$ cat src/rtl/elevator_pkg.sv
// Shared types and constants for the hall-call scheduling slice.
//   slot_state_t  : life cycle of one hall call (floor + direction)
//   sched_state_t : presenter FSM states
//   slot helpers  : map between slot index and (floor, direction)
package elevator_pkg;

  localparam int unsigned NUM_FLOORS               = 8;
  localparam int unsigned FLOOR_W                  = $clog2(NUM_FLOORS);
  localparam int unsigned NUM_SLOTS                = 2 * NUM_FLOORS;
  localparam int unsigned SLOT_W                   = $clog2(NUM_SLOTS);
  localparam int unsigned DEFAULT_DISPATCH_TIMEOUT = 15;

  localparam logic DIR_UP = 1'b1;
  localparam logic DIR_DN = 1'b0;

  typedef enum logic [1:0] {
    SLOT_EMPTY,
    SLOT_PENDING,
    SLOT_ASSIGNED_1,
    SLOT_ASSIGNED_2
  } slot_state_t;

  typedef enum logic {
    SCHED_IDLE,
    SCHED_PRESENT
  } sched_state_t;

  // Up calls occupy slots 0..NUM_FLOORS-1, down calls the upper half.
  function automatic logic [SLOT_W-1:0] slot_of(input logic [FLOOR_W-1:0] floor,
                                                 input logic              dir);
    if (dir == DIR_UP) return SLOT_W'(floor);
    return SLOT_W'(floor) + SLOT_W'(NUM_FLOORS);
  endfunction

  function automatic logic [FLOOR_W-1:0] slot_floor(input logic [SLOT_W-1:0] slot);
    if (slot >= SLOT_W'(NUM_FLOORS)) return FLOOR_W'(slot - SLOT_W'(NUM_FLOORS));
    return FLOOR_W'(slot);
  endfunction

  function automatic logic slot_dir(input logic [SLOT_W-1:0] slot);
    return (slot < SLOT_W'(NUM_FLOORS)) ? DIR_UP : DIR_DN;
  endfunction

endpackage

$ cat src/rtl/hall_call_rr_picker.sv
// Combinational round-robin priority encoder over the pending-call mask.
// Search order is ptr+1, ptr+2, ... wrapping, with ptr itself checked last,
// so the most recently served slot has the lowest priority.
//   mask_i   : one bit per call slot that may be presented
//   ptr_i    : last slot served
//   hit_c_o  : some slot in mask_i is set
//   slot_c_o : first set slot in search order (0 when no hit)
module hall_call_rr_picker
  import elevator_pkg::*;
(
  input  logic [NUM_SLOTS-1:0] mask_i,
  input  logic [SLOT_W-1:0]    ptr_i,
  output logic                 hit_c_o,
  output logic [SLOT_W-1:0]    slot_c_o
);

  localparam int unsigned SUM_W = SLOT_W + 1;

  logic [SUM_W-1:0]  sum;
  logic [SLOT_W-1:0] cand;

  // Walk all offsets in priority order; the first set slot wins.
  always_comb begin
    hit_c_o  = 1'b0;
    slot_c_o = '0;
    sum      = '0;
    cand     = '0;
    for (int unsigned off = 1; off <= NUM_SLOTS; off++) begin
      sum = {1'b0, ptr_i} + SUM_W'(off);
      if (sum >= SUM_W'(NUM_SLOTS)) sum = sum - SUM_W'(NUM_SLOTS);
      cand = SLOT_W'(sum);
      if (!hit_c_o && mask_i[cand]) begin
        hit_c_o  = 1'b1;
        slot_c_o = cand;
      end
    end
  end

endmodule

$ cat src/rtl/hall_call_scheduler.sv
// Hall-call scheduler: latches hall buttons into per-call slots, presents
// pending calls one at a time to the building dispatcher, remembers which
// car took each call and clears it when that car opens its doors there.
//   clk, rst                       : clock, synchronous active-high reset
//   hall_up_btn / hall_dn_btn      : level button inputs, bit f = floor f
//   request_floor/dir/valid        : call currently offered to dispatcher
//   dispatch_elev_1/2              : dispatcher picks a car for that call
//   door_open_elev_1/2             : one-cycle door-open pulse per car
//   current_floor/dir_elev_1/2     : car position, valid with door_open
//   pending_up / pending_dn        : hall lamps, one bit per floor
module hall_call_scheduler
  import elevator_pkg::*;
#(
  parameter int unsigned DISPATCH_TIMEOUT = DEFAULT_DISPATCH_TIMEOUT
) (
  input  logic                  clk,
  input  logic                  rst,
  input  logic [NUM_FLOORS-1:0] hall_up_btn,
  input  logic [NUM_FLOORS-1:0] hall_dn_btn,
  output logic [FLOOR_W-1:0]    request_floor,
  output logic                  request_dir,
  output logic                  request_valid,
  input  logic                  dispatch_elev_1,
  input  logic                  dispatch_elev_2,
  input  logic                  door_open_elev_1,
  input  logic                  door_open_elev_2,
  input  logic [FLOOR_W-1:0]    current_floor_elev_1,
  input  logic [FLOOR_W-1:0]    current_floor_elev_2,
  input  logic                  current_dir_elev_1,
  input  logic                  current_dir_elev_2,
  output logic [NUM_FLOORS-1:0] pending_up,
  output logic [NUM_FLOORS-1:0] pending_dn
);

  // Timer counts 0..DISPATCH_TIMEOUT-1 while a call is on offer.
  localparam int unsigned TIMER_W = (DISPATCH_TIMEOUT > 2) ? $clog2(DISPATCH_TIMEOUT) : 1;
  localparam logic [TIMER_W-1:0] TIMER_LAST = TIMER_W'(DISPATCH_TIMEOUT - 1);

  sched_state_t        state_q;
  logic [SLOT_W-1:0]   ptr_q;
  logic [SLOT_W-1:0]   cur_slot_q;
  logic [TIMER_W-1:0]  timer_q;

  logic [NUM_SLOTS-1:0] press;
  logic [NUM_SLOTS-1:0] clear;
  logic [NUM_SLOTS-1:0] pend_mask;
  logic [NUM_SLOTS-1:0] busy_d;
  logic [SLOT_W-1:0]    clr1_slot;
  logic [SLOT_W-1:0]    clr2_slot;
  logic                 cur_cleared;
  logic                 take_disp;
  slot_state_t          disp_state;
  logic                 pick_hit;
  logic [SLOT_W-1:0]    pick_slot;

  // Button-to-slot mapping; up at the top floor and down at floor 0 do not exist.
  for (genvar f = 0; f < NUM_FLOORS; f++) begin : g_press
    assign press[f]              = hall_up_btn[f] && (f != NUM_FLOORS - 1);
    assign press[f + NUM_FLOORS] = hall_dn_btn[f] && (f != 0);
  end

  assign clr1_slot = slot_of(current_floor_elev_1, current_dir_elev_1);
  assign clr2_slot = slot_of(current_floor_elev_2, current_dir_elev_2);

  // A presented call that is cleared this cycle must not be handed out.
  assign cur_cleared = clear[cur_slot_q];
  assign take_disp   = (state_q == SCHED_PRESENT) && !cur_cleared &&
                       (dispatch_elev_1 || dispatch_elev_2);
  assign disp_state  = dispatch_elev_1 ? SLOT_ASSIGNED_1 : SLOT_ASSIGNED_2;

  // Per-slot call state: clear beats dispatch beats press.
  for (genvar s = 0; s < NUM_SLOTS; s++) begin : g_slot
    slot_state_t st_q;
    slot_state_t st_d;
    logic        hit1;
    logic        hit2;

    assign hit1 = door_open_elev_1 && (clr1_slot == SLOT_W'(s));
    assign hit2 = door_open_elev_2 && (clr2_slot == SLOT_W'(s));

    assign clear[s] = (hit1 && (st_q == SLOT_PENDING || st_q == SLOT_ASSIGNED_1)) ||
                      (hit2 && (st_q == SLOT_PENDING || st_q == SLOT_ASSIGNED_2));

    // A press while a car stands at the landing is already serviced.
    always_comb begin
      st_d = st_q;
      if (clear[s]) begin
        st_d = SLOT_EMPTY;
      end else if (take_disp && (cur_slot_q == SLOT_W'(s))) begin
        st_d = disp_state;
      end else if (press[s] && !hit1 && !hit2 && (st_q == SLOT_EMPTY)) begin
        st_d = SLOT_PENDING;
      end
    end

    always_ff @(posedge clk) begin
      if (rst) st_q <= SLOT_EMPTY;
      else     st_q <= st_d;
    end

    assign pend_mask[s] = (st_q == SLOT_PENDING);
    assign busy_d[s]    = (st_d != SLOT_EMPTY);
  end

  // Slots being cleared this cycle are excluded from the search.
  hall_call_rr_picker u_picker (
    .mask_i   (pend_mask & ~clear),
    .ptr_i    (ptr_q),
    .hit_c_o  (pick_hit),
    .slot_c_o (pick_slot)
  );

  // Presenter FSM with registered request and lamp outputs.
  always_ff @(posedge clk) begin
    if (rst) begin
      state_q       <= SCHED_IDLE;
      ptr_q         <= '0;
      cur_slot_q    <= '0;
      timer_q       <= '0;
      request_floor <= '0;
      request_dir   <= 1'b0;
      request_valid <= 1'b0;
      pending_up    <= '0;
      pending_dn    <= '0;
    end else begin
      pending_up <= busy_d[NUM_FLOORS-1:0];
      pending_dn <= busy_d[NUM_SLOTS-1:NUM_FLOORS];
      case (state_q)
        SCHED_IDLE: begin
          if (pick_hit) begin
            cur_slot_q    <= pick_slot;
            request_floor <= slot_floor(pick_slot);
            request_dir   <= slot_dir(pick_slot);
            request_valid <= 1'b1;
            timer_q       <= '0;
            state_q       <= SCHED_PRESENT;
          end
        end
        SCHED_PRESENT: begin
          if (cur_cleared) begin
            request_valid <= 1'b0;
            state_q       <= SCHED_IDLE;
          end else if (take_disp) begin
            request_valid <= 1'b0;
            ptr_q         <= cur_slot_q;
            state_q       <= SCHED_IDLE;
          end else if (timer_q == TIMER_LAST) begin
            // Skip an unanswered call; the pointer moves past it for fairness.
            request_valid <= 1'b0;
            ptr_q         <= cur_slot_q;
            state_q       <= SCHED_IDLE;
          end else begin
            timer_q <= timer_q + 1'b1;
          end
        end
        default: state_q <= SCHED_IDLE;
      endcase
    end
  end

endmodule
$ cat config.mk
export PLATFORM = asap7
export DESIGN_NAME = hall_call_scheduler
export DESIGN_NICKNAME = d
export VERILOG_FILES = /design/src/rtl/elevator_pkg.sv /design/src/rtl/hall_call_rr_picker.sv /design/src/rtl/hall_call_scheduler.sv
export SDC_FILE = /design/constraint.sdc
export NUM_CORES = 1
export LEC_CHECK = 0
export ABC_AREA = 1
export BUFFER_PORTS_ARGS = -buffer_cell BUFx4_ASAP7_75t_R
export CORE_ASPECT_RATIO = 1.2
export CORE_UTILIZATION = 63
export CORNER = WC
export CTS_CLUSTER_DIAMETER = 10
export DETAILED_ROUTE_END_ITERATION = 8
export PLACE_DENSITY = 0.88
export SYNTH_ARGS = -nofsm -noshare
export SYNTH_HDL_FRONTEND = slang
export SYNTH_HIERARCHICAL = 1
export SYNTH_MINIMUM_KEEP_SIZE = 0
export SYNTH_SLANG_ARGS = --single-unit
export TNS_END_PERCENT = 30
$ cat constraint.sdc
# times in ps, capacitances in fF
create_clock -name clk -period 1540 [get_ports clk]
set_clock_uncertainty 5 [all_clocks]
set_input_delay 231 -clock clk [delete_from_list [all_inputs] [get_ports clk]]
set_output_delay 231 -clock clk [all_outputs]
set_load 5 [all_outputs]
## After elaboration in Yosys (flattened, before gate mapping)

Cells that the tools add are included.

- Output and inout bits: 21
- Logic and storage cells: 628
- Bits in registers: 66

- Magnitude comparators: 35
- Add/sub/neg operators: 36
- Equal/unequal tests: 99
- Reduce and logical (&&, ||, !) cells: 270
- Bitwise gates (word level): 4
- Muxes and demuxes: 159

Operators with widths:

| kind | number |
|---|---|
| two-way mux 4 bit | 42 |
| logical AND 1 bit | 139 |
| equality test 4 bit (second input constant) | 25 |
| two-way mux 2 bit | 46 |
| less-than comparator 4 x 5 -> 1 bit (second input constant) | 17 |
| >= comparator 5 bit (second input constant) | 16 |
| binary-select mux 1 bit (select 4 bit) | 17 |
| equality test 2 bit (second input constant) | 32 |
| subtractor 4 x 1 -> 4 bit (second input constant) | 16 |
| logical OR 1 bit | 49 |
| two-way mux 1 bit | 49 |
| equality test 4 x 3 -> 1 bit (second input constant) | 12 |
| logical NOT 1 bit | 44 |
| adder 4 x 4 -> 5 bit (second input constant) | 8 |
| nonzero test 2 bit | 17 |
| equality test 2 x 1 -> 1 bit (second input constant) | 16 |
| logical NOT 2 bit | 14 |
| equality test 4 x 2 -> 1 bit (second input constant) | 6 |
| adder 4 x 3 -> 5 bit (second input constant) | 4 |
| AND 16 bit | 1 |
| NOT 16 bit | 1 |
| equality test 4 x 1 -> 1 bit (second input constant) | 3 |
| logical NOT 4 bit | 3 |
| adder 4 x 2 -> 5 bit (second input constant) | 2 |
| other kinds (16) | 24 |

## Logic depth before layout (Yosys ltp)

Gate-level depths: netlist (run 1).

- Depth after elaboration: 62
- Depth in mapped cells: 29

## Hierarchy

Netlist (run 1), hierarchy kept.

By module, submodules not included:

| module | seq. area each (µm²) | cells an instance | area an instance (µm²) | times used |
|---|---|---|---|---|
| hall_call_scheduler | 18.371 | 627 | 76.253 | 1 |
| hall_call_rr_picker | 0.000 | 335 | 33.359 | 1 |

## Least setup slack after synthesis (run 1)

OpenSTA, ideal clock, no wires.

- Path kind: in2reg
- Start: in current_floor_elev_2[1]
- End: reg cur_slot_q[3]
- Stages on the path: 23
- Setup slack: 425.1 ps
- Buffers on the path: 1
- Setup time: 8.7 ps
- Arrival: 1101.3 ps
- Data required time: 1526.3 ps
- Path through: BUFx6f > NAND3x2 > NOR3x1 > NOR2x2 > AND3x1 > NOR2x1 > NOR2x1 > NAND2x1 > AOI21x1 > OAI21x1 > NAND2x2 > NOR3x2 > NAND3x2 > NOR3x2 > NAND3x2 > NOR3x2 > NAND3x1 > NOR3x1 > NAND2x1 > AND2x2 > INVx1 > AO21x1 > AND2x2

- Longest elaborated chain between the ends: 57
- Elaborated cells on any way between the ends: 164
- Classes of those cells: add/sub (1); eq/ne (15); mux (66); bitwise (2); reduce/logical (80)

RTL lines:

| item | RTL line | text |
|---|---|---|
| from (decl) | hall_call_scheduler.sv:28 | `input logic [FLOOR_W-1:0] current_floor_elev_2,` |
| adder 3 x 4 -> 4 bit / two-way mux 4 bit (equally long branches) | elevator_pkg.sv:32, elevator_pkg.sv:31 |  |
| two-way mux 4 bit (*) | elevator_pkg.sv:32 | `return SLOT_W'(floor) + SLOT_W'(NUM_FLOORS);` |
| equality test 4 x 1 -> 1 bit, or another cell as far along | hall_call_scheduler.sv:79 | `assign hit2 = door_open_elev_2 && (clr2_slot == SLOT_W'(s));` |
| logical AND 1 bit | hall_call_scheduler.sv:79 |  |
| logical AND 1 bit | hall_call_scheduler.sv:82 | `(hit2 && (st_q == SLOT_PENDING \|\| st_q == SLOT_ASSIGNED_2));` |
| logical OR 1 bit | hall_call_scheduler.sv:81 | `assign clear[s] = (hit1 && (st_q == SLOT_PENDING \|\| st_q == SLOT_ASSIGNED_1)) \|\|` |
| NOT 16 bit (*) | hall_call_scheduler.sv:107 | `.mask_i (pend_mask & ~clear),` |
| AND 16 bit (*) | hall_call_scheduler.sv:107 |  |
| [42 not listed] | -- |  |
| logical NOT 1 bit | hall_call_rr_picker.sv:32 | `if (!hit_c_o && mask_i[cand]) begin` |
| logical AND 1 bit | hall_call_rr_picker.sv:32 |  |
| two-way mux 1 bit | hall_call_rr_picker.sv:32 |  |
| logical NOT 1 bit | hall_call_rr_picker.sv:32 |  |
| logical AND 1 bit | hall_call_rr_picker.sv:32 |  |
| two-way mux 1 bit (*) | hall_call_rr_picker.sv:32 |  |
| via pick_hit | hall_call_scheduler.sv:53 | `logic pick_hit;` |
| AND reduction 2 bit (no source line) (*) | -- |  |
| to (signal assigned) | hall_call_scheduler.sv:131 | `cur_slot_q <= pick_slot;` |
| to (decl) | hall_call_scheduler.sv:41 | `logic [SLOT_W-1:0] cur_slot_q;` |

Mark *: on every way through the listed nets, which the timed path passes. The rest lies on a longest branch. The select of a mux whose other input is x is not followed.
A chain may end at the register's enable or synchronous reset.

## Worst setup path after layout (run 1)

- Start: in current_dir_elev_1
- End: reg cur_slot_q[3]

- Longest elaborated chain between the ends: 57
- Elaborated cells on any way between the ends: 163
- Classes of those cells: eq/ne (15); mux (66); bitwise (2); reduce/logical (80)

RTL lines:

| item | RTL line | text |
|---|---|---|
| from (decl) | hall_call_scheduler.sv:29 | `input logic current_dir_elev_1,` |
| two-way mux 1 bit (*) | elevator_pkg.sv:31 | `if (dir == DIR_UP) return SLOT_W'(floor);` |
| two-way mux 4 bit (*) | elevator_pkg.sv:32 |  |
| equality test 4 x 1 -> 1 bit, or another cell as far along | hall_call_scheduler.sv:78 | `assign hit1 = door_open_elev_1 && (clr1_slot == SLOT_W'(s));` |
| logical AND 1 bit | hall_call_scheduler.sv:78 |  |
| logical AND 1 bit | hall_call_scheduler.sv:81 |  |
| logical OR 1 bit | hall_call_scheduler.sv:81 |  |
| NOT 16 bit (*) | hall_call_scheduler.sv:107 |  |
| AND 16 bit (*) | hall_call_scheduler.sv:107 |  |
| [42 not listed] | -- |  |
| logical NOT 1 bit | hall_call_rr_picker.sv:32 |  |
| logical AND 1 bit | hall_call_rr_picker.sv:32 |  |
| two-way mux 1 bit | hall_call_rr_picker.sv:32 |  |
| logical NOT 1 bit | hall_call_rr_picker.sv:32 |  |
| logical AND 1 bit | hall_call_rr_picker.sv:32 |  |
| two-way mux 1 bit (*) | hall_call_rr_picker.sv:32 |  |
| via pick_hit | hall_call_scheduler.sv:53 |  |
| AND reduction 2 bit (no source line) (*) | -- |  |

Marked as above.

==> impl_metrics.csv, run 1 <==
group,metric,value,unit
place,post-place-cells,1094,
pwr,power.leakage,1.371,uW
worst_hold_path,hold_class,"flip-flop to flip-flop",
yosys,syn_avg_cell_area,0.1139,sq um
final_layout,drive_gt1_frac,0.2809,
die,core,171.5,sq um
route,drt_iter0_drc,120,
pwr,max-vdd-ir-drop,0.8204,mV
route,num_vias,7589,
clock_tree,clk_latency,92,ps
yosys,yosys.area_share.adder,0,
final_layout,area_growth,6.705,%
place,io_buffers,48,
clock_tree,numCtsBuffers,9,
worst_setup_path,worstSetupStartpoint,"current_dir_elev_1",
place,gp_congestion,0.5764,
global_route,track_usage,0.1168,
clock_tree,holdBufCountCts,0,
final_layout,n_antenna_cell,0,
clock_tree,clock_tree.root_cell,"BUFx4",
worst_setup_path,cp-start-kind,"input port",
pwr,power_density,2255,nW/um^2
yosys,synthCells,962,
yosys,syn-num-nets,992,
yosys,synth_compound_area_frac,0.2107,
route,wl_per_cell,1.928,um
timing,max_freq,854.9,MHz
yosys,synth_top_flop_cell,"DFFHQNx1",
die,std_cell_rows,53,
timing,drv_slew,0,
worst_setup_path,arrival,1250,ps
worst_setup_path,critPathRequiredTime,1620,ps
global_route,grt_max_degree,25,
die,chipWidth,14.04,um
timing,holdWs,92.84,ps
yosys,synth-seq-cells,63,
worst_setup_path,endpoint,"cur_slot_q[3]",
worst_setup_path,r2r_start,"ptr_q[0]",
yosys,async_flop_share,0,
die,initial_core_util,0.6390,
worst_setup_path,crit_path_top_delay_cell,"AND4x1",
global_route,grt_pass1_wl,3.421,mm
timing,setup_tns,0,ps
route,ant_nets,0,
yosys,synth-xor-area-share,0.04097,
final_layout,finalNetCount,1029,
timing,rsz0062_at_grt,"no",
die,die_area,231.0,sq um
die,ioPinCount,51,
route,via_per_inst,6.837,
clock_tree,cts_resized,0,
route,drc,0,
yosys,ys_warn_count,33,
run,drv_cap,0,
final_layout,finalNonFillerCells,1110,
status,status,"complete, no violations",
worst_setup_path,critPathCaptureType,"flip-flop",
clock_tree,cts_setup_buffers,0,
clock_tree,cts.reportedPaths.clkPinSlew,36,ps
yosys,synth_comb_area_leader,"simple AND/OR/NAND/NOR gates",
clock_tree,clock_path_buffers,2,
worst_setup_path,r2r_cells,21,
worst_setup_path,critPathMaxStageDelay,70,ps
timing,fin_crit,1170,ps
clock_tree,clock_sinks,63,
worst_setup_path,worst_r2r_endpoint,"cur_slot_q[3]",
global_route,grt_pass1_vias,7279,
yosys,synthesis.area,109.6,sq um
die,die_h,16.45,um
global_route,overflow,0,
timing,worst_pin_slew,265.3,ps
route,totalWireLength,2.140,mm
clock_tree,h-tree-depth,3,
worst_setup_path,crit_top_cell,"NAND2x1",
worst_setup_path,path_cells,"BUFx4 -> AND2x2 -> INVx2 -> NOR2x2 -> NAND2x1 -> AND4x1 -> NAND2x1 -> NAND2x1 -> NAND2x1 -> AOI21x1 -> OAI21x1 -> NAND2x1 -> NOR3x2 -> NAND3x2 -> NOR3x2 -> NAND3x2 -> NOR3x2 -> NAND3x1 -> NOR3x1 -> NAND2x1 -> AND2x2 -> INVx1 -> AO21x1 -> AND2x2",
timing,final-hold-violation-count,0,
clock_tree,cts_tree,"done",
yosys,ys_types,38,
yosys,synthSimpleGateAreaFrac,0.4734,
timing,setup_viol,0,
worst_setup_path,r2r_slack,389,ps
place,post-dp-hpwl,1.784,mm
timing,slew_headroom,0.1708,
route,dr.pass1.iters,4,
worst_setup_path,path_max_fanout,9,
timing,min_period_over_period,0.7596,
worst_setup_path,path_class,"input port to flip-flop",
yosys,seq_area_frac_synth,0.1676,
==> cells in the mapped netlist (3+ instances only) <==
master,n,area (sq um)
AND2x2,73,6.386
AND2x4,8,1.166
AND3x1,31,2.712
AND4x1,7,0.7144
AO21x1,32,2.799
AOI21x1,39,4.549
BUFx12f,3,0.7873
BUFx2,13,0.9477
BUFx3,3,0.2624
BUFx6f,6,0.8748
DFFHQNx1,63,18.37
INVx1,161,7.042
INVx2,19,1.108
INVx3,4,0.2916
NAND2x1,108,9.448
NAND2x2,8,1.166
NAND3x1,34,5.453
NAND3x2,7,2.041
NOR2x1,83,7.261
NOR2x2,27,3.937
NOR3x1,42,6.736
NOR3x2,13,3.791
OA211x2,3,0.3499
OA21x2,20,2.041
OAI21x1,104,12.13
OR3x1,9,0.7873
XNOR2x2,11,1.764
XOR2x2,17,2.726
==> cell families (layout without fill, tap and decap cells) <==
family                    count (synthesis)  after routing
AOI/OAI and AO/OA                       206            206
xor gates and xnor gates                 28             28
buffers and inverters                   212            254
and+or+nand+nor                         453            453
DFF                                      63             63
==> placed cells by master, fill, tap and decap left out, types with 17 or more instances in the layout <==
master,n
OA21x2,20
NAND2x1,108
BUFx4,57
NOR2x1,83
DFFHQNx1,63
NOR2x2,27
OAI21x1,104
AND3x1,31
AOI21x1,39
NAND3x1,34
INVx1,161
INVx2,19
AND2x2,73
XOR2x2,17
NOR3x1,42
AO21x1,32
==> report_power, final <==
part	total, uW	switching (uW)	internal [uW]
Clock	35.5	14.8	20.7
Sequential	51.1	4.61	46.3
Combinational	177	111	65.4
==> final cells by class <==
class / count / area, sq um
clock buffer: 14 / 2.041
clock inverter: 2 / 0.1750
fill: 872 / 54.59
inverter: 185 / 8.544
multi-input combinational: 687 / 79.48
sequential: 63 / 18.37
tap: 106 / 3.091
timing repair buffer: 53 / 5.263
==> critical path: cells and delay by family <==
family,cells,cell delay (ps)
compound gates,3,90
simple gates,18,778
buf+inv,3,140
==> per-layer routing <==
metal	vias to the layer above	GRT usage	part of all wire	routed length, um
M1	3108	-	-	-
M2	4087	0.2155	0.32	688
M3	330	0.2885	0.57	1226
M4	64	0.01906	0.068	146
M5	0	0.03420	0.037	79
M6	0	0	0	0
M7	-	0	0	0
==> per-stage QoR <==
step	setup WS, ps	power, uW	cell area [sq um]	util
floorplan	425.1	210.0	109.6	-
global placement	294.5	227.3	114.7	0.6689
detailed placement	286.5	228.6	114.7	0.6689
CTS	380.7	263.2	117.0	0.6818
global route	330.4	273.3	117.0	0.6818
finish	370.2	263.8	117.0	0.6818
==> registers in the layout (all words and copies together), names as in the netlist <==
signal / flops
pending_dn: 8
request_dir: 1
state_q: 1
request_valid: 1
g_slot.st_q: 32
cur_slot_q: 2
timer_q: 4
ptr_q: 4
pending_up: 8
request_floor: 2
==> how the worst min path moves through the flow <==
stage	from	end	slack (ps)	cells past startpoint
floorplan	ptr_q[3]	ptr_q[3]	94	3
global route	request_valid	request_valid	98	3
CTS	request_valid	request_valid	94	3
global placement	request_valid	request_valid	92	3
detailed placement	request_valid	request_valid	93	3
finish	request_valid	request_valid	93	3
Note: power is estimated with default switching activity, not from simulation.
==> run 2: changes to the inputs <==
Settings changed: ABC_AREA 1 to 0, CORE_UTILIZATION 63 to 62, PLACE_DENSITY 0.88 to 0.87.
Clock period 1540 ps to 1149 ps, I/O delays scaled along.
==> impl_metrics.csv, run 2 <==
group,metric,value,unit
status,status,"complete, no violations",
pwr,power.leakage,1.264,uW
yosys,synth-xor-area-share,0.05962,
final_layout,regArea,18.37,sq um
route,drc,0,
worst_setup_path,critPathMaxStageDelay,98,ps
yosys,syn_avg_cell_area,0.1138,sq um
final_layout,layout_commonest_cell,"INVx1",
global_route,overflow,0,
final_layout,fin_util,0.6699,
yosys,ys_types,44,
worst_hold_path,hold_path.startpoint,"request_dir",
timing,min_period_over_period,0.8228,
yosys,synth_common_cells,"94 x INVx1, 69 x OA211x2, 64 x NAND2x1, 63 x DFFHQNx1, 59 x AND2x2",
final_layout,n_antenna_cell,0,
place,gp_congestion,0.5968,
timing,setup_viol,0,
run,drv_cap,0,
clock_tree,clock_tree.root_cell,"BUFx4",
route,totalWireLength,2.193,mm
timing,fin_crit,945.4,ps
clock_tree,holdBufCountCts,0,
route,dr.pass1.iters,4,
worst_setup_path,r2r_cells,13,
final_layout,nFillCells,808,
timing,max_freq,1058,MHz
yosys,synth_top_area_frac,0.1892,
final_layout,area_growth,6.127,%
yosys,synth_comb_area_leader,"simple AND/OR/NAND/NOR gates",
timing,setup_tns,0,ps
route,dr_wl_m4,199,um
route,wl_m2,713,um
clock_tree,cts_tree,"done",
worst_setup_path,critPathCaptureType,"flip-flop",
yosys,yosys.cell_count.top_type,"INVx1",
clock_tree,cts.reportedPaths.clkPinSlew,39,ps
worst_setup_path,crit_path_top_delay_cell,"OR5x1",
worst_setup_path,path_max_fanout,7,
worst_setup_path,path_cells,"BUFx4 -> INVx1 -> OR5x1 -> NAND3x1 -> NOR2x1 -> AND2x2 -> AO211x2 -> AND4x1 -> OR4x1 -> OR3x1 -> BUFx2 -> OR5x1 -> OA211x2 -> AO32x1 -> OAI21x1 -> OR2x2 -> OA211x2",
final_layout,largest_registers,"g_slot.st_q (32), pending_dn (8), pending_up (8)",
place,post-dp-hpwl,1.717,mm
worst_setup_path,cp.buffers_inverters,3,
pwr,max-vdd-ir-drop,1.208,mV
die,ioPinCount,51,
timing,drv_slew,0,
die,std_cell_rows,50,
yosys,synth-seq-cells,63,
global_route,track_usage,0.1251,
final_layout,multiInputGateArea,69.14,sq um
route,num_vias,8001,
yosys,syn-num-nets,883,
yosys,ys_warn_count,33,
worst_setup_path,critPathRequiredTime,1215,ps
yosys,synth_top_flop_cell,"DFFHQNx1",
worst_hold_path,hold_class,"flip-flop to flip-flop",
worst_setup_path,path_class,"input port to flip-flop",
yosys,synth_top_area_cell,"DFFHQNx1",
final_layout,regMostFlops,"g_slot.st_q",
worst_setup_path,arrival,1011,ps
yosys,synthCells,853,
clock_tree,h-tree-depth,3,
final_layout,largest_reg_flops,32,
route,wl_per_cell,2.273,um
global_route,grt_max_degree,61,
die,chipWidth,13.42,um
final_layout,finalNetCount,890,
clock_tree,cts_setup_buffers,0,
yosys,async_flop_share,0,
route,ant_nets,0,
route,top_layer,"M5",
place,io_buffers,48,
route,via_per_inst,8.291,
route,wl_m3,1.219,mm
worst_setup_path,crit_family,"simple AND/OR/NAND/NOR gates",
route,drt_iter0_drc,205,
clock_tree,clock_path_buffers,2,
timing,worst_pin_slew,223.5,ps
clock_tree,numCtsBuffers,9,
clock_tree,clk_latency,94,ps
yosys,synthesis.area,97.09,sq um
worst_setup_path,r2r_start,"ptr_q[0]",
yosys,yosys.area_share.adder,0,
die,die_h,15.71,um
global_route,grt_pass1_vias,6979,
worst_setup_path,worstSetupStartpoint,"door_open_elev_2",
clock_tree,clock_sinks,63,
global_route,grt_pass1_wl,3.394,mm
timing,slew_headroom,0.3015,
final_layout,final_cell_mix,"92 x INVx1, 69 x OA211x2, 64 x NAND2x1",
die,initial_core_util,0.6312,
timing,final-hold-violation-count,0,
pwr,power_density,3636,nW/um^2
worst_setup_path,cp-start-kind,"input port",
pwr,total_power,374.6,uW
worst_setup_path,cp.depth,17,
yosys,synth.top_cells.by_area,"DFFHQNx1 19%, OA211x2 8.3%, NAND2x1 5.8%",
yosys,synthSimpleGateAreaFrac,0.3406,
yosys,synth_compound_area_frac,0.3119,
clock_tree,cts_resized,0,
die,die_area,210.8,sq um
die,core,153.8,sq um
worst_hold_path,hold_depth,1,
timing,rsz0062_at_grt,"no",
final_layout,drive_gt1_frac,0.3838,
yosys,seq_area_frac_synth,0.1892,
[run 2: logic make-up after synthesis]
kind of cell              after synthesis
AOI/OAI and AO/OA                     252
xor gates and xnor gates               36
buffers and inverters                 159
DFF                                    63
and+or+nand+nor                       343
[run 2: cell type report]
class                      instances  share of cell area
multi-input combinational        631              0.6710
sequential                        63              0.1783
timing repair buffer              57             0.05391
inverter                          98             0.04259
tap                              100             0.02830
clock buffer                      12             0.02165
clock inverter                     4            0.004245
[run 2: final timing paths]
kind / end / slack, ps
max reg2reg: request_floor[0] / 242
min: request_dir / 80
max: request_floor[0] / 204
min reg2reg: request_dir / 80
[run 2: routing by layer]
metal,track usage,vias up
M1,-,3074
M2,0.2498,4251
M3,0.2919,605
M4,0.02585,71
M5,0.03045,0
M6,0,0
M7,0,-
[run 2: through the flow]
| stage | hold WS, ps | instance area, sq um | setup WS [ps] | instances |
|---|---|---|---|---|
| final | 79.95 | 103.0 | 203.6 | 965 |
| after CTS | 80.92 | 103.0 | 216.3 | 965 |
| after global placement | 81.59 | 100.4 | 118.1 | 949 |
| after global routing | 83.25 | 103.0 | 193.0 | 965 |
| after floorplan | 76.78 | 97.09 | 149.7 | 853 |
| after detailed placement | 79.56 | 100.4 | 116.2 | 949 |
[run 2: worst register-to-register path: cells and delay by family (launching register included)]
kind            cells  stage delay [ps]
simple gates        6              406
compound gates      4              172
buf+inv             2              147
flops               1               90
xor+xnor            1               71
[run 2: power breakdown]
part / switching [uW] / internal, uW
combinational: 134 / 112
clock: 22.2 / 33.4
sequential: 8.29 / 62.8
==> run 3: changes to the inputs <==
Settings changed: ABC_AREA 0 to 1, CORE_UTILIZATION 62 to 57, PLACE_DENSITY 0.87 to 0.84.
Clock period 1149 ps to 773 ps, I/O delays scaled along.
==> impl_metrics.csv, run 3 (synthesis gave the netlist of run 1 again) <==
group,metric,value,unit
pwr,power.leakage,1.787,uW
pwr,switching_power,279.7,uW
route,num_vias,8922,
place,gp_congestion,0.5913,
die,die_h,17.19,um
final_layout,finalNonFillerCells,1339,
status,violations,"negative setup slack",
worst_setup_path,crit_family,"simple AND/OR/NAND/NOR gates",
timing,max_freq,1189,MHz
final_layout,largest_reg_flops,32,
worst_setup_path,crit_path_top_delay_cell,"NOR3x1",
route,drt_iter0_drc,122,
place,post-dp-hpwl,2.107,mm
die,chipWidth,14.66,um
route,totalWireLength,2.668,mm
worst_setup_path,arrival,902,ps
pwr,power.share.sequential,0.169,
global_route,grt_pass1_vias,8706,
die,std_cell_rows,55,
timing,fin_crit,840.9,ps
final_layout,area_growth,24.20,%
pwr,clockPowerShare,0.105,
clock_tree,cts_tree,"done",
pwr,internal_power,310.1,uW
die,core,186.8,sq um
final_layout,final_area,136.1,sq um
clock_tree,holdBufCountCts,0,
timing,final-hold-violation-count,0,
final_layout,n_antenna_cell,0,
final_layout,finalNetCount,1255,
pwr,switching_share,0.4728,
worst_setup_path,cp-start-kind,"input port",
final_layout,largest_registers,"g_slot.st_q (32), pending_dn (8), pending_up (8)",
clock_tree,h-tree-depth,3,
timing,fin_ws,-67.94,ps
timing,worst_pin_slew,191.7,ps
worst_setup_path,critPathCaptureType,"flip-flop",
run,drv_cap,0,
global_route,grt_max_degree,18,
timing,drv_slew,0,
route,ant_nets,0,
clock_tree,clock_path_buffers,2,
die,die_area,252.0,sq um
route,via_per_inst,6.663,
route,drc,0,
clock_tree,clock_sinks,63,
global_route,track_usage,0.1272,
worst_setup_path,crit_top_cell,"NOR3x2",
worst_setup_path,critPathMaxStageDelay,59,ps
timing,rsz0062_at_grt,"yes",
worst_setup_path,path_class,"input port to flip-flop",
pwr,max-vdd-ir-drop,1.379,mV
clock_tree,clock_tree.root_cell,"BUFx4",
pwr,combPwrFrac,0.726,
final_layout,layout_commonest_cell,"BUFx2",
timing,min_period_over_period,1.088,
timing,slew_headroom,0.4011,
global_route,grt_pass1_wl,4.085,mm
clock_tree,clk_latency,92,ps
die,initial_core_util,0.5867,
worst_hold_path,hold_class,"input port to flip-flop",
worst_setup_path,cp.buffers_inverters,3,
final_layout,regMostFlops,"g_slot.st_q",
place,post-place-cells,1303,
pwr,power_density,4346,nW/um^2
place,io_buffers,48,
pwr,total_power,591.6,uW
final_layout,drive_gt1_frac,0.4288,
clock_tree,numCtsBuffers,9,
global_route,overflow,0,
route,wl_per_cell,1.993,um
clock_tree,cts.reportedPaths.clkPinSlew,34,ps
final_layout,final_cell_mix,"190 x BUFx2, 158 x INVx1, 105 x NAND2x1",
worst_setup_path,path_cells,"BUFx4 -> INVx2 -> NAND2x1 -> NOR3x1 -> NOR2x2 -> AND3x1 -> AND2x2 -> OAI21x1 -> AOI21x1 -> OAI21x1 -> NAND2x1 -> NOR3x2 -> NAND3x2 -> NOR3x2 -> NAND3x2 -> NOR3x2 -> NAND3x2 -> NOR3x2 -> NAND2x2 -> AND2x4 -> BUFx6f -> OAI21x1 -> AOI21x1",
status,status,"complete, but fails checks",
timing,setup_viol,11,
worst_setup_path,path_max_fanout,6,
die,ioPinCount,51,
route,dr.pass1.iters,4,
place,placed_area,131.4,sq um
worst_setup_path,critPathRequiredTime,834,ps
## run 3: changes by cell type in the layout (fill, tap and decap cells not counted), moves of 33 or more
cell     delta
INVx1      +66
OA211x2    -66
BUFx2     +181
OR3x1      -37
NAND2x1    +41
NOR2x1     +57
NOR3x1     +33
OAI21x1    +97
## run 3: area by class of cell
| class | count | area (sq um) |
|---|---|---|
| timing repair buffer | 279 | 23.36 |
| inverter | 185 | 8.646 |
| multi-input combinational | 687 | 80.66 |
| sequential | 63 | 18.37 |
| clock buffer | 14 | 1.823 |
| clock inverter | 1 | 0.07290 |
| fill | 822 | 50.71 |
| tap | 110 | 3.208 |
## run 3: worst paths after layout
kind | startpoint | slack [ps] | cells past startpoint | to
hold reg to reg | request_valid | 93 | 3 | request_valid
setup / recovery | current_floor_elev_1[2] | -68 | 23 | timer_q[3]
setup reg to reg | g_slot[7].st_q[0] | -59 | 24 | timer_q[3]
hold / removal | rst | 76 | 2 | timer_q[1]
## run 3: through the flow
step / util / hold WS [ps] / TNS [ps] / worst slack (ps)
after floorplan: - / 93.62 / -1783 / -183.6
after global placement: 0.7035 / 90.88 / -1592 / -151.4
after detailed placement: 0.7035 / 93.71 / -1687 / -160.0
after CTS: 0.7227 / 71.66 / -489.1 / -50.47
after global routing: 0.7286 / 68.81 / -954.4 / -94.94
final: 0.7286 / 75.83 / -676.3 / -67.94
## run 3: metal layers
layer / vias to the layer above / part of all wire / GRT usage / wire, um
M1: 3555 / - / - / -
M2: 4728 / 0.30 / 0.2328 / 795
M3: 516 / 0.56 / 0.3020 / 1498
M4: 123 / 0.079 / 0.02306 / 211
M5: 0 / 0.061 / 0.05096 / 162
M6: 0 / 0 / 0 / 0
M7: - / 0 / 0 / 0
## run 3: what timing repair did
action                     4_1_cts  5_1_grt
gates cloned                     0        0
setup endpoints to repair       11       11
gates resized for setup         23       10
setup buffers                   13        8
pin swaps                       44       33
## run 3: power by group through the flow
| stage | clock, uW | sequential (uW) | combinational, uW |
|---|---|---|---|
| after floorplan | 0 | 103 | 319 |
| after global placement | 0 | 103 | 406 |
| after detailed placement | 0 | 103 | 409 |
| after CTS | 62.3 | 100 | 422 |
| after global routing | 64.5 | 101 | 447 |
| final | 62.3 | 100 | 429 |
## run 3: worst register-to-register path: cells and delay by family, from the launching register on
kind                   cells  stage delay, ps
DFF                        1              90
AOI/OAI and AO/OA          5             120
buffers and inverters      4             124
and+or+nand+nor           15             469
